<file path="config.mk">
export PLATFORM = asap7
export DESIGN_NAME = fifo_access_ctrl_flat
export DESIGN_NICKNAME = d
export VERILOG_FILES = /design/src/rtl/fifo_access_if.sv /design/src/rtl/fifo_access_ctrl.sv /design/src/flat_wrapper.sv
export SDC_FILE = /design/constraint.sdc
export NUM_CORES = 1
export LEC_CHECK = 0
export ABC_CLOCK_PERIOD_IN_PS = 223
export BUFFER_PORTS_ARGS = -buffer_cell BUFx2_ASAP7_75t_R
export CAP_MARGIN = 15
export CORE_MARGIN = 1
export CORE_UTILIZATION = 48
export CORNER = BC
export DETAILED_ROUTE_END_ITERATION = 6
export GPL_ROUTABILITY_DRIVEN = 0
export PLACE_DENSITY = 0.79
export SYNTH_ARGS = -nofsm -noshare
export SYNTH_HDL_FRONTEND = slang
export SYNTH_SLANG_ARGS = --single-unit
</file>
<file path="constraint.sdc">
# times in ps, capacitances in fF
create_clock -name clk -period 223 [get_ports clk]
set_input_delay 33.45 -clock clk [delete_from_list [all_inputs] [get_ports clk]]
set_output_delay 33.45 -clock clk [all_outputs]
set_load 2 [all_outputs]
</file>
<file path="src/rtl/fifo_access_if.sv">
// fifo_access_if: micro-op, channel FIFO and register-file signals of the FIFO access engine
interface fifo_access_if #(
  parameter int NUM_CH = 4,
  parameter int CH_W   = (NUM_CH > 1) ? $clog2(NUM_CH) : 1,
  parameter int DATA_W = 32,
  parameter int RF_AW  = 5
);
  logic                     op_valid;
  logic                     op_ready;
  logic                     op_load;
  logic                     op_store;
  logic [CH_W-1:0]          op_ch;
  logic [RF_AW-1:0]         op_wraddr;
  logic [DATA_W-1:0]        op_wdata;
  logic [NUM_CH-1:0]        req_fifo_empty;
  logic [NUM_CH*DATA_W-1:0] req_fifo_rdata;
  logic [NUM_CH-1:0]        req_fifo_deq;
  logic [NUM_CH-1:0]        read_fifo_wrfull;
  logic [NUM_CH-1:0]        read_fifo_enq;
  logic [DATA_W-1:0]        read_fifo_wdata;
  logic                     regfile_wren;
  logic [RF_AW-1:0]         regfile_wraddr;
  logic [DATA_W-1:0]        regfile_wdata;
  logic                     busy;
  logic                     done;
  logic                     timeout;
  logic                     err;
  modport master (
    output op_valid, op_load, op_store, op_ch, op_wraddr, op_wdata,
           req_fifo_empty, req_fifo_rdata, read_fifo_wrfull,
    input  op_ready, req_fifo_deq, read_fifo_enq, read_fifo_wdata,
           regfile_wren, regfile_wraddr, regfile_wdata, busy, done, timeout, err
  );
  modport slave (
    input  op_valid, op_load, op_store, op_ch, op_wraddr, op_wdata,
           req_fifo_empty, req_fifo_rdata, read_fifo_wrfull,
    output op_ready, req_fifo_deq, read_fifo_enq, read_fifo_wdata,
           regfile_wren, regfile_wraddr, regfile_wdata, busy, done, timeout, err
  );
endinterface

</file>
<file path="src/rtl/fifo_access_ctrl.sv">
// fifo_access_ctrl: stalling multi-channel LOAD_FIFO/STORE_FIFO engine with optional wait timeout
module fifo_access_ctrl #(
  parameter int NUM_CH  = 4,
  parameter int CH_W    = (NUM_CH > 1) ? $clog2(NUM_CH) : 1,
  parameter int DATA_W  = 32,
  parameter int RF_AW   = 5,
  parameter int TIMEOUT = 16,
  parameter int TO_W    = 16
) (
  input logic clk,
  input logic rst,
  fifo_access_if.slave bus
);
  typedef enum logic [1:0] {IDLE, ACCESS, ERR} state_t;
  state_t            state;
  logic              is_load;
  logic [CH_W-1:0]   ch;
  logic [RF_AW-1:0]  wraddr, held_wraddr;
  logic [DATA_W-1:0] wdata, held_rf_wdata, held_fifo_wdata, head;
  logic [TO_W-1:0]   wait_cnt;
  logic [NUM_CH-1:0] sel;
  logic              ch_ready, go, expire, legal, illegal;
  always_comb begin
    sel  = '0;
    head = '0;
    for (int i = 0; i < NUM_CH; i++)
      if (ch == CH_W'(i)) begin
        sel[i] = 1'b1;
        head   = bus.req_fifo_rdata[i*DATA_W +: DATA_W];
      end
  end
  assign ch_ready = is_load ? |(sel & ~bus.req_fifo_empty) : |(sel & ~bus.read_fifo_wrfull);
  // rst suppresses every pulse in its own cycle so an aborted op leaves no trace
  assign go      = state == ACCESS && !rst && ch_ready;
  assign expire  = state == ACCESS && !rst && !ch_ready && TIMEOUT != 0 && wait_cnt == TO_W'(TIMEOUT - 1);
  assign legal   = (bus.op_load ^ bus.op_store) && 32'(bus.op_ch) < NUM_CH;
  assign illegal = (bus.op_load && bus.op_store) || 32'(bus.op_ch) >= NUM_CH;
  assign bus.op_ready        = state == IDLE;
  assign bus.busy            = state != IDLE;
  assign bus.err             = state == ERR;
  assign bus.done            = go;
  assign bus.timeout         = expire;
  assign bus.req_fifo_deq    = (go && is_load) ? sel : '0;
  assign bus.read_fifo_enq   = (go && !is_load) ? sel : '0;
  assign bus.regfile_wren    = go && is_load;
  assign bus.regfile_wraddr  = (go && is_load) ? wraddr : held_wraddr;
  assign bus.regfile_wdata   = (go && is_load) ? head : held_rf_wdata;
  assign bus.read_fifo_wdata = (go && !is_load) ? wdata : held_fifo_wdata;
  always_ff @(posedge clk) begin
    if (rst) begin
      state           <= IDLE;
      is_load         <= 1'b0;
      ch              <= '0;
      wraddr          <= '0;
      wdata           <= '0;
      wait_cnt        <= '0;
      held_wraddr     <= '0;
      held_rf_wdata   <= '0;
      held_fifo_wdata <= '0;
    end else begin
      case (state)
        IDLE:
          if (bus.op_valid && legal) begin
            state    <= ACCESS;
            is_load  <= bus.op_load;
            ch       <= bus.op_ch;
            wraddr   <= bus.op_wraddr;
            wdata    <= bus.op_wdata;
            wait_cnt <= '0;
          end else if (bus.op_valid && illegal) state <= ERR;
        ACCESS:
          if (go) begin
            state <= IDLE;
            if (is_load) begin
              held_wraddr   <= wraddr;
              held_rf_wdata <= head;
            end else held_fifo_wdata <= wdata;
          end else if (expire) state <= IDLE;
          else wait_cnt <= (&wait_cnt) ? wait_cnt : wait_cnt + 1'b1;
        default: state <= IDLE;
      endcase
    end
  end
endmodule

</file>
<file path="src/flat_wrapper.sv">
// flat-port wrapper written by rule: the top's interface ports become plain ports
module fifo_access_ctrl_flat 
#(
  parameter int NUM_CH  = 4,
  parameter int CH_W    = (NUM_CH > 1) ? $clog2(NUM_CH) : 1,
  parameter int DATA_W  = 32,
  parameter int RF_AW   = 5,
  parameter int TIMEOUT = 16,
  parameter int TO_W    = 16
)
  (clk, rst, bus_op_valid, bus_op_load, bus_op_store, bus_op_ch, bus_op_wraddr, bus_op_wdata, bus_req_fifo_empty, bus_req_fifo_rdata, bus_read_fifo_wrfull, bus_op_ready, bus_req_fifo_deq, bus_read_fifo_enq, bus_read_fifo_wdata, bus_regfile_wren, bus_regfile_wraddr, bus_regfile_wdata, bus_busy, bus_done, bus_timeout, bus_err);
  fifo_access_if #(.NUM_CH(NUM_CH), .CH_W(CH_W), .DATA_W(DATA_W), .RF_AW(RF_AW)) bus_i ();
  input logic clk;
  input logic rst;
  input wire logic [$bits(bus_i.op_valid)-1:0] bus_op_valid;
  input wire logic [$bits(bus_i.op_load)-1:0] bus_op_load;
  input wire logic [$bits(bus_i.op_store)-1:0] bus_op_store;
  input wire logic [$bits(bus_i.op_ch)-1:0] bus_op_ch;
  input wire logic [$bits(bus_i.op_wraddr)-1:0] bus_op_wraddr;
  input wire logic [$bits(bus_i.op_wdata)-1:0] bus_op_wdata;
  input wire logic [$bits(bus_i.req_fifo_empty)-1:0] bus_req_fifo_empty;
  input wire logic [$bits(bus_i.req_fifo_rdata)-1:0] bus_req_fifo_rdata;
  input wire logic [$bits(bus_i.read_fifo_wrfull)-1:0] bus_read_fifo_wrfull;
  output wire logic [$bits(bus_i.op_ready)-1:0] bus_op_ready;
  output wire logic [$bits(bus_i.req_fifo_deq)-1:0] bus_req_fifo_deq;
  output wire logic [$bits(bus_i.read_fifo_enq)-1:0] bus_read_fifo_enq;
  output wire logic [$bits(bus_i.read_fifo_wdata)-1:0] bus_read_fifo_wdata;
  output wire logic [$bits(bus_i.regfile_wren)-1:0] bus_regfile_wren;
  output wire logic [$bits(bus_i.regfile_wraddr)-1:0] bus_regfile_wraddr;
  output wire logic [$bits(bus_i.regfile_wdata)-1:0] bus_regfile_wdata;
  output wire logic [$bits(bus_i.busy)-1:0] bus_busy;
  output wire logic [$bits(bus_i.done)-1:0] bus_done;
  output wire logic [$bits(bus_i.timeout)-1:0] bus_timeout;
  output wire logic [$bits(bus_i.err)-1:0] bus_err;
  assign bus_i.op_valid = bus_op_valid;
  assign bus_i.op_load = bus_op_load;
  assign bus_i.op_store = bus_op_store;
  assign bus_i.op_ch = bus_op_ch;
  assign bus_i.op_wraddr = bus_op_wraddr;
  assign bus_i.op_wdata = bus_op_wdata;
  assign bus_i.req_fifo_empty = bus_req_fifo_empty;
  assign bus_i.req_fifo_rdata = bus_req_fifo_rdata;
  assign bus_i.read_fifo_wrfull = bus_read_fifo_wrfull;
  assign bus_op_ready = bus_i.op_ready;
  assign bus_req_fifo_deq = bus_i.req_fifo_deq;
  assign bus_read_fifo_enq = bus_i.read_fifo_enq;
  assign bus_read_fifo_wdata = bus_i.read_fifo_wdata;
  assign bus_regfile_wren = bus_i.regfile_wren;
  assign bus_regfile_wraddr = bus_i.regfile_wraddr;
  assign bus_regfile_wdata = bus_i.regfile_wdata;
  assign bus_busy = bus_i.busy;
  assign bus_done = bus_i.done;
  assign bus_timeout = bus_i.timeout;
  assign bus_err = bus_i.err;
  fifo_access_ctrl #(.NUM_CH(NUM_CH), .CH_W(CH_W), .DATA_W(DATA_W), .RF_AW(RF_AW), .TIMEOUT(TIMEOUT), .TO_W(TO_W)) u_core (.clk(clk), .rst(rst), .bus(bus_i));
endmodule
</file>
* Word level (Yosys, flattened, before mapping)
Index checks and enable logic that the tools add are counted.
Operators by class: reductions and logical operators 24, bitwise operators 6, add/subtract/negate cells 1, equal/unequal tests 12, multiplexer cells 24
Operators by type and width (number):
- $mux W32 | 6
- $mux W16 | 4
- $pmux W16 S2 | 1
- $add A16 B1 Y16 const B | 1
- $eq A16 B4 Y1 const B | 1
- $reduce_and A16 Y1 | 1
- $logic_and A1 B1 Y1 | 9
- $and A4 B4 Y4 | 2
- $mux W2 | 4
- $mux W4 | 2
- $not A4 Y4 | 2
- $reduce_or A4 Y1 | 2
- $eq A2 B2 Y1 const B | 3
- $ne A2 B2 Y1 const B | 3
- $reduce_and A3 Y1 | 2
- $mux W1 | 5
- $mux W5 | 1
- $reduce_and A5 Y1 | 1
- $eq A2 B1 Y1 const B | 2
- $logic_not A2 Y1 | 2
- $pmux W2 S2 | 1
- $reduce_and A2 Y1 | 2
- $reduce_bool A2 Y1 | 2
- $logic_not A1 Y1 | 3
- other kinds (5) | 5
Word-level totals: input port bits 180, logic and storage cells 76, output and inout bits 83, register bits 127

* Depth between registers and ports, before layout
Gate-level depths: netlist of the first run.
depth in word-level cells 11, gate-level depth with buffers 9, depth with buffers taken out 6

* Least setup slack after synthesis of the first run
Ideal clock, no wire load.
kind register to output, start point register u_core.ch[0], end point output port bus_regfile_wraddr[0], arrival time 197.1 ps, cell stages (with the launch flop) 10, path buffers 3, setup slack -7.6 ps, path through DFFHQNx1 BUFx6f AND4x1 AO31x2 AOI221x1 AND3x1 BUFx6f BUFx6f NAND2x1 OA21x2
Between the ends: longest elaborated chain between the ends 8
RTL lines:
- start, declared | RTL line fifo_access_ctrl.sv:17 | logic [CH_W-1:0] ch;
- start signal, assigned | RTL line fifo_access_ctrl.sv:66 | ch <= bus.op_ch;
- $eq A2 B1 Y1 (tied with other cells) | RTL line fifo_access_ctrl.sv:27 | if (ch == CH_W'(i)) begin
- $mux W1 | RTL line fifo_access_ctrl.sv:27
- $and A4 B4 Y4 | RTL line fifo_access_ctrl.sv:32 | assign ch_ready = is_load ? |(sel & ~bus.req_fifo_empty) : |(sel & ~bus.read_fifo_wrfull);
- $reduce_or A4 Y1 | RTL line fifo_access_ctrl.sv:32
- $mux W1 * | RTL line fifo_access_ctrl.sv:32
- $logic_and A1 B1 Y1 * | RTL line fifo_access_ctrl.sv:34 | assign go = state == ACCESS && !rst && ch_ready;
- $logic_and A1 B1 Y1 * | RTL line fifo_access_ctrl.sv:46 | assign bus.regfile_wraddr = (go && is_load) ? wraddr : held_wraddr;
- $mux W5 * | RTL line fifo_access_ctrl.sv:46
- end, declared | RTL line flat_wrapper.sv:29 | output wire logic [$bits(bus_i.regfile_wraddr)-1:0] bus_regfile_wraddr;
Every way passes the cells marked *; elsewhere a longest branch is shown, timed or not.

* Worst setup path in the final report of the first run
start point register u_core.ch[0], end point output port bus_read_fifo_wdata[14]
Between the ends: longest elaborated chain between the ends 8
RTL lines:
- $eq A2 B1 Y1 (tied with other cells) | RTL line fifo_access_ctrl.sv:27
- $mux W1 | RTL line fifo_access_ctrl.sv:27
- $and A4 B4 Y4 | RTL line fifo_access_ctrl.sv:32
- $reduce_or A4 Y1 | RTL line fifo_access_ctrl.sv:32
- $mux W1 * | RTL line fifo_access_ctrl.sv:32
- $logic_and A1 B1 Y1 * | RTL line fifo_access_ctrl.sv:34
- $logic_and A1 B1 Y1 * | RTL line fifo_access_ctrl.sv:48 | assign bus.read_fifo_wdata = (go && !is_load) ? wdata : held_fifo_wdata;
- $mux W32 * | RTL line fifo_access_ctrl.sv:48
- end, declared | RTL line flat_wrapper.sv:27 | output wire logic [$bits(bus_i.read_fifo_wdata)-1:0] bus_read_fifo_wdata;
Marks and branches as above.

==> results.md, run 1 <==
- Fill cells: 1044
- Most common cell after layout, fill and taps aside: BUFx2
- Dpl hpwl: 2054 um
- Post-synth top area share: 0.3489
- CTS root buf: BUFx4
- Fin nets: 1428
- GRT Overall Usage: 0.1215
- FMAX: 3.164 GHz
- Hold Path Class: input pin to flop
- Synthesized Nets: 999
- Slowest CP cell: DFFHQNx2
- Cell taking the most area after synthesis: DFFHQNx1
- Maximum root-to-sink buffer count: 2
- Io pins: 263
- DR vias: 9667
- DR iter-0 viols: 234
- Critical-path cell list: AND2x2, AO21x1, AO221x2, OR3x2, BUFx6f, BUFx6f, AOI21x1, BUFx3
- Wire per inst: 2.150 um
- Multi-input gate area in the final layout: 59.71 um^2
- Vias per cell: 7.061
- PortBufs: 262
- Critical path class: flop to output port
- Worst path most repeated cell: BUFx6f
- Drt pass-1 iters: 4
- Buffers and inverters on the worst path: 3
- Maximum VDD drop: 0.007202 V
- Final worst path period share: 1.417
- Synth area leaders: DFFHQNx1 35%, OA211x2 9.8%, NAND2x1 7.4%
- Core area: 215.7 um^2
- TritonCTS clock tree: done
- WP data arrival: 283 ps
- Synthesized cell area: 106.2 um^2
- First-pass GRT wire length: 4440 um
- # setup viols final: 165
- Leak: 0.1094 uW
- Min cycle time layout: 316.0 ps
- Critical Path Source Type: flop
- RSZ-0062 raised after global routing: true
- Crit path max fanout: 8
- Final Hold Fails: 0
- Largest net degree at the start of global routing: 89
- GR Overflow Total: 0
- Tot Pwr: 2599 uW
- Row count: 54
- Pwr/cell area: 17070 nW/um^2
- Cell count after synthesis: 819
- Max-cap viol count: 0
- Max-slew violations: 0
- Layout cell share with drive strength beyond 1: 0.5876
- Yosys warnings: 1
- Min Hold Slack: 2.243 ps
- Layout area overhead: 43.43%
- Reg2Reg Setup Slack: -18 ps
- Worst setup margin: -93.03 ps
- Antenna diodes: 0
- Synth Area per Inst: 0.1296 um^2
- Register Area: 37.06 um^2
- H-tree Lvls: 4
- Total wire length: 2944 um
- Post-route ant nets: 0
- Crit path max-delay family: compound AO/OA/AOI/OAI gates
- Crit path required time: 190 ps
- Commonest cells after routing, fill and taps aside: 281 x BUFx2, 160 x BUFx3, 125 x DFFHQNx1
- Setup TNS: -7507 ps
- Skew-Pair Late Insertion Delay: 64 ps
- Die Wd: 16.87 um
- Final Core Density: 0.7058
- Failing checks: setup timing
- Sequential share of the synthesized area: 0.3489
- Clock buffer count from CTS: 17
- CP Capture Type: output port
- Slowest Stage Delay on Critical Path: 54 ps
- Post-synthesis cell type count: 34
- Number of synthesized register bits: 127
- Vias in the first global route: 9086
- Rel. slew slack: 0.4235
- Clock Sinks: 127
- Slew @ Worst Pin: 184.5 ps
- Starting density of the core: 0.4921
- Setup Skew: 3.947 ps
- Die H: 16.87 um
- Clk pin slew, worst setup/hold paths: 14 ps
- Async set-reset flop share out of synthesis: 0
- DRC Markers: 0
- Top FF cell, synth: DFFHQNx1
- Outcome: complete, but fails checks
- Die area: 284.6 um^2
## logic make-up (layout without fill, tap and decap cells)
logic type             Yosys count  after routing  synth area share
AO/OA/AOI/OAI                  254            255            0.3016
XOR/XNOR                         1              1          0.001511
AND/OR/NAND/NOR                270            270            0.2496
flip-flops                     127            127            0.3489
buffers and inverters          167            608           0.09848
## worst reg2reg max path: cells and delay by family, from the launching register on
kind                   cells  stage delay, ps
AND/OR/NAND/NOR            3             125
AO/OA/AOI/OAI              1              24
flip-flops                 1              42
buffers and inverters      2              42
## state kept, by name, indices dropped and copies added, names as in the netlist
register and flops:
u_core.held_rf_wdata 32, u_core.ch 2, u_core.held_wraddr 5, u_core.wraddr 5
u_core.wait_cnt 16, u_core.state 2, u_core.is_load 1, u_core.held_fifo_wdata 32
u_core.wdata 32
## where the power goes
group	switching (uW)	leakage, uW	internal (uW)
Clock	484	0.00525	549
Combinational	277	0.0832	336
Sequential	32.2	0.0209	921
## worst paths after layout
check        cells past startpoint                    endpoint                  startpoint
max                              8     bus_read_fifo_wdata[14]                u_core.ch[0]
min                              3             u_core.wdata[7]             bus_op_wdata[7]
min reg2reg                      1  u_core.held_fifo_wdata[19]  u_core.held_fifo_wdata[19]
max reg2reg                      6            u_core.wraddr[4]             u_core.state[0]
## synth_stat cells, types with 9 or more instances
master,n
OAI21x1,45
AND2x4,30
AO222x2,10
OR4x1,11
DFFHQNx1,127
OR5x1,23
OR3x1,10
OA211x2,89
AND2x2,55
BUFx2,51
AOI211x1,32
BUFx3,14
INVx1,94
OR2x2,13
NOR2x1,13
AO21x1,16
NAND2x1,90
AND4x1,13
AO32x1,9
AOI21x1,36
## through the flow
step	std cells	cell area, um^2	setup slack [ps]
global placement	1250	135.4	-21.21
CTS	1340	149.5	-89.31
global route	1369	152.3	-100.8
floorplan	819	106.7	-5.882
detailed placement	1250	135.4	-22.16
finish	1369	152.3	-93.03
## metal layers
metal / wire length, um / track usage / vias up
M2: 1017 / 0.2613 / 5049
M7: 0 / 0 / -
M6: 0 / 0 / 2
M1: - / - / 3747
M5: 160 / 0.04749 / 2
M3: 1362 / 0.2291 / 715
M4: 403 / 0.05998 / 152
## area by class of cell
class                           count  area share
Multi-Input combinational cell    526      0.3921
Timing Repair Buffer              481      0.2694
Sequential cell                   127      0.2434
Inverter                           95     0.02748
Clock buffer                       18     0.02499
Clock inverter                     14     0.02193
Tap cell                          108     0.02068
## timing repair
| action | CTS | global route |
|---|---|---|
| gates resized for setup | 80 | 21 |
| pin swaps | 10 | 24 |
| hold buffers | 43 | 20 |
| setup endpoints to repair | 131 | 178 |
| hold endpoints to repair | 41 | 20 |
| cloned | 4 | 4 |
| setup buffers | 12 | 10 |
(Power assumes the default switching activity.)
==> run 2: changes to the inputs <==
MAX_ROUTING_LAYER = M5   (was unset)
==> run 2 against run 1 <==
Against the previous run:
- the flow still finishes with violations (setup timing)
- sequential share of layout area about the same
- flip-flop and latch count unchanged
- hold slack better by 0.24 ps
- maximum frequency up 0.32%
- global-route usage up 3.3 points
- clock power up 6%
- critical path depth down 1
- register-to-register slack worse by 8 ps
- critical endpoint is now bus_regfile_wdata[11]
- cell count down 1.5%
- non-clock buffer count down 20
==> results.md, run 2 (same netlist as run 1, synthesis figures left out) <==
- Outcome: complete, but fails checks
- Failing checks: setup timing
- Slew @ Worst Pin: 163.9 ps
- Worst setup margin: -92.03 ps
- Final Hold Fails: 0
- TritonCTS clock tree: done
- Starting density of the core: 0.4921
- Max-cap viol count: 0
- Commonest cells after routing, fill and taps aside: 243 x BUFx2, 172 x BUFx3, 124 x DFFHQNx1
- Core area: 215.7 um^2
- RSZ-0062 raised after global routing: true
- # setup viols final: 156
- M2 wire length: 1032 um
- Vias per cell: 7.040
- Dpl hpwl: 2028 um
- Largest net degree at the start of global routing: 89
- Vias in the first global route: 8739
- Register Area: 37.08 um^2
- GR Overflow Total: 0
- Layout area overhead: 43.43%
- DR vias: 9490
- Placed Cells: 1242
- Leak: 0.1125 uW
- Maximum VDD drop: 0.008348 V
- Multi-input gate area in the final layout: 59.41 um^2
- Row count: 54
- WL M4: 383 um
- Biggest regs: u_core.held_fifo_wdata: 32 flops, u_core.held_rf_wdata: 32 flops, u_core.wdata: 32 flops
- Io pins: 263
- Clk pin slew, worst setup/hold paths: 13 ps
- Non-Filler Instances: 1348
- Skew-Pair Late Insertion Delay: 63 ps
- Crit path required time: 190 ps
- Setup Skew: 3.807 ps
- Pwr/cell area: 17420 nW/um^2
- WP data arrival: 282 ps
- DR iter-0 viols: 187
- Final worst path period share: 1.413
- Antenna diodes: 0
- Clock buffer count from CTS: 17
- Die Wd: 16.87 um
- Fin nets: 1407
- Critical Path Source Type: flop
- Most common cell after layout, fill and taps aside: BUFx2
- Critical path class: flop to output port
- Total wire length: 2936 um
- CTS root buf: BUFx4
- CP Capture Type: output port
- Hold Path Class: input pin to flop
- Max-slew violations: 0
- Post-place setup slack: -21.78 ps
- Crit path max fanout: 33
- Routed wl M3: 1372 um
- Rel. slew slack: 0.4878
- Post-route ant nets: 0
- Drt pass-1 iters: 4
- Layout cell share with drive strength beyond 1: 0.5790
- Min cycle time layout: 315.0 ps
- FMAX: 3.174 GHz
- Clock Sinks: 127
- GRT Overall Usage: 0.1545
- Die area: 284.6 um^2
- H-tree Lvls: 4
- Die H: 16.87 um
- First-pass GRT wire length: 4359 um
- Fill cells: 1033
- PortBufs: 262
- Maximum root-to-sink buffer count: 2
- Min Hold Slack: 2.482 ps
- Wire per inst: 2.178 um
- DRC Markers: 0
run 2: worst paths after layout:
kind / from / end / slack, ps / depth (start not counted)
worst max-delay path: u_core.ch[0] / bus_regfile_wdata[11] / -92 / 7
worst min-delay path: bus_op_wdata[30] / u_core.wdata[30] / 2 / 3
worst max register to register: u_core.ch[0] / u_core.held_fifo_wdata[0] / -25 / 9
worst min register to register: u_core.held_fifo_wdata[27] / u_core.held_fifo_wdata[27] / 42 / 1
run 2: timing repair:
| action | 4_1_cts | 5_1_grt |
|---|---|---|
| hold endpoints to repair | 40 | 1 |
| gates cloned | 1 | 8 |
| setup buffers | 2 | 23 |
| gates resized for setup | 16 | 129 |
| hold buffers | 43 | 1 |
| pin swaps | 4 | 31 |
| setup endpoints to repair | 126 | 159 |
run 2: worst max-delay path, stage by stage (launching register included):
cell      delay [ps]
DFFHQNx2          54
AND2x2            20
AO21x1            19
AO221x2           31
BUFx12f           18
OR5x1             40
OAI21x1           10
BUFx3             16
run 2: area by class of cell:
| class | instances | share of cell area |
|---|---|---|
| Clock inverter | 12 | 0.01781 |
| Timing Repair Buffer | 461 | 0.2709 |
| Multi-Input combinational cell | 525 | 0.3902 |
| Clock buffer | 20 | 0.02940 |
| Sequential cell | 127 | 0.2435 |
| Tap cell | 108 | 0.02068 |
| Inverter | 95 | 0.02748 |
run 2: per-stage QoR:
stage                     TNS (ps)  instance area [um^2]  utilization  power [uW]
after detailed placement     -1704                 134.6       0.6238        1521
after global placement       -1531                 134.6       0.6238        1517
after floorplan             -183.1                 106.7            -        1349
after global routing         -8918                 152.3       0.7058        2711
after CTS                    -6935                 145.7       0.6755        2617
final                        -7666                 152.3       0.7058        2653
run 2: layer usage:
layer,share of wire,up-vias,global-route usage
M1,-,3701,-
M3,0.47,689,0.2250
M6,0,0,-
M2,0.35,4945,0.2609
M5,0.050,0,0.04433
M4,0.13,155,0.05292
M7,0,-,-
run 2: where the power goes:
group	switching, uW	leakage (uW)	internal, uW
registers	32.8	0.0210	921
logic	277	0.0859	335
clock network	462	0.00563	625
total	771	0.113	1880
==> run 3: changes to the inputs <==
ABC_CLOCK_PERIOD_IN_PS = 260   (was 223)
CORE_ASPECT_RATIO = 0.9   (was unset)
SKIP_LAST_GASP = 1   (was unset)
clock period = 260 ps   (was 223 ps; I/O delays follow)
==> run 3 against run 2 <==
Against the previous run:
- the flow still finishes with violations (setup timing)
- sequential share of layout area increased by 1.7 points
- cell count down 6.2%
- setup slack better by 33 ps
- register-to-register slack better by 33 ps
- via count fell by 3.1%
- first-iteration DRC count rose by 39%
- core utilization decreased by 4.4 points
- clock skew up 0.33 ps
- critical endpoint is now bus_regfile_wdata[2]
- highest routed layer unchanged
==> results.md, run 3 (same netlist as run 1, synthesis figures left out) <==
- Outcome: complete, but fails checks
- Failing checks: setup timing
- Max-slew violations: 0
- Largest net degree at the start of global routing: 89
- Crit path max fanout: 28
- WP data arrival: 280 ps
- Commonest cells after routing, fill and taps aside: 268 x BUFx2, 124 x DFFHQNx1, 93 x INVx1
- Final worst path period share: 1.228
- Critical Path Source Type: flop
- Die H: 16.11 um
- Vias per cell: 7.267
- DR vias: 9193
- RSZ-0062 raised after global routing: true
- Reg2Reg Setup Slack: 8 ps
- M3 Resource Use GR: 0.2150
- WL M4: 259 um
- DR iter-0 viols: 260
- Rel. slew slack: 0.5812
- Routed wl M3: 1262 um
- Starting density of the core: 0.4940
- Clock Sinks: 127
- Final Core Density: 0.6622
- Total wire length: 2787 um
- Most common cell after layout, fill and taps aside: BUFx2
- Fin nets: 1330
- Setup Skew: 4.135 ps
- TritonCTS clock tree: done
- HP Start: bus_op_store
- Final Hold Fails: 0
- Layout area overhead: 34.05%
- Row count: 51
- PortBufs: 262
- Pwr/cell area: 15180 nW/um^2
- Clk pin slew, worst setup/hold paths: 12 ps
- Dpl hpwl: 2011 um
- Slew @ Worst Pin: 134.0 ps
- Max-cap viol count: 0
- FMAX: 3.133 GHz
- Leak: 0.09872 uW
- GRT Overall Usage: 0.1504
- Clock buffer count from CTS: 17
- First-pass GRT wire length: 4305 um
- Hold Path Class: input pin to flop
- Biggest regs: u_core.held_fifo_wdata: 32 flops, u_core.held_rf_wdata: 32 flops, u_core.wdata: 32 flops
- Crit path from: u_core.ch[0]
- Worst r2r src: u_core.ch[0]
- DRC Markers: 0
- Die Wd: 17.68 um
- M2 wire length: 1031 um
- # setup viols final: 80
- M4 Track Usage GR: 0.03504
- Layout cell share with drive strength beyond 1: 0.5494
- Hold path depth: 3
- Min cycle time layout: 319.2 ps
- Drt pass-1 iters: 4
- Post-route ant nets: 0
- CTS root buf: BUFx4
- Vias in the first global route: 8490
- Die area: 284.7 um^2
- Core area: 214.9 um^2
- Skew-Pair Late Insertion Delay: 63 ps
- Crit path required time: 221 ps
- Io pins: 263
- Wire per inst: 2.203 um
- GR Overflow Total: 0
- Placed Cells: 1173
- Worst setup margin: -59.17 ps
- Maximum root-to-sink buffer count: 2
- R2R cell count: 8
- Maximum VDD drop: 0.008260 V
- Non-Filler Instances: 1265
- Antenna diodes: 0
- H-tree Lvls: 4
- Critical path class: flop to output port
- Gr busiest metal: M2
- CP Capture Type: output port
- M2 Use GR: 0.2615
## run 3: cell types whose count changed in the layout (fill, tap and decap cells not counted), sizes merged
cell	delta
BUF	-79
CKINVDC	-1
INV	+3
## run 3: repair_timing
action	4_1_cts	5_1_grt
cloned	5	1
hold endpoints to repair	39	1
endpoints found under the setup margin	80	82
setup buffers	15	1
hold buffers	40	1
gates resized for setup	61	13
pin swaps	7	5
## run 3: layer usage
metal / up-vias / part of all wire
M3: 637 / 0.45
M2: 4800 / 0.37
M1: 3547 / -
M5: 0 / 0.084
M4: 209 / 0.093
M7: - / 0
M6: 0 / 0
## run 3: through the flow
stage | hold WS [ps] | TNS [ps] | cell area [um^2] | total power [uW] | worst slack [ps]
after floorplan | 38.55 | 0 | 106.2 | 1155 | 23.89
after global placement | 42.07 | 0 | 128.4 | 1275 | 10.74
after detailed placement | 42.05 | 0 | 128.4 | 1278 | 7.808
after CTS | 0.4642 | -4193 | 141.6 | 2159 | -58.06
after global routing | 4.014 | -4813 | 142.3 | 2207 | -65.83
final | 5.889 | -4157 | 142.3 | 2161 | -59.17
## run 3: final timing paths
path                                     end
setup / recovery        bus_regfile_wdata[2]
hold reg to reg   u_core.held_fifo_wdata[20]
hold / removal               u_core.state[1]
setup reg to reg          u_core.wait_cnt[2]
## run 3: where the power goes
part           leakage, uW  switching [uW]  total, uW  internal [uW]
Sequential          0.0210            29.3        819            790
Combinational       0.0727             225        481            255
Clock              0.00506             396        861            464
## run 3: worst max-delay path: stages (launching register included)
cell and delay [ps]:
DFFHQNx2 52, BUFx6f 23, NOR2x1 16, BUFx3 19, AO222x2 32, OR4x1 32, OAI21x1 10, BUFx2 18
## run 3: final cells by class
cell class,count,area (um^2)
Clock buffer,18,3.805
Sequential cell,127,37.08
Multi-Input combinational cell,525,59.17
Tap cell,102,2.974
Fill cell,1089,72.59
Clock inverter,14,2.712
Timing Repair Buffer,384,32.38
Inverter,95,4.184
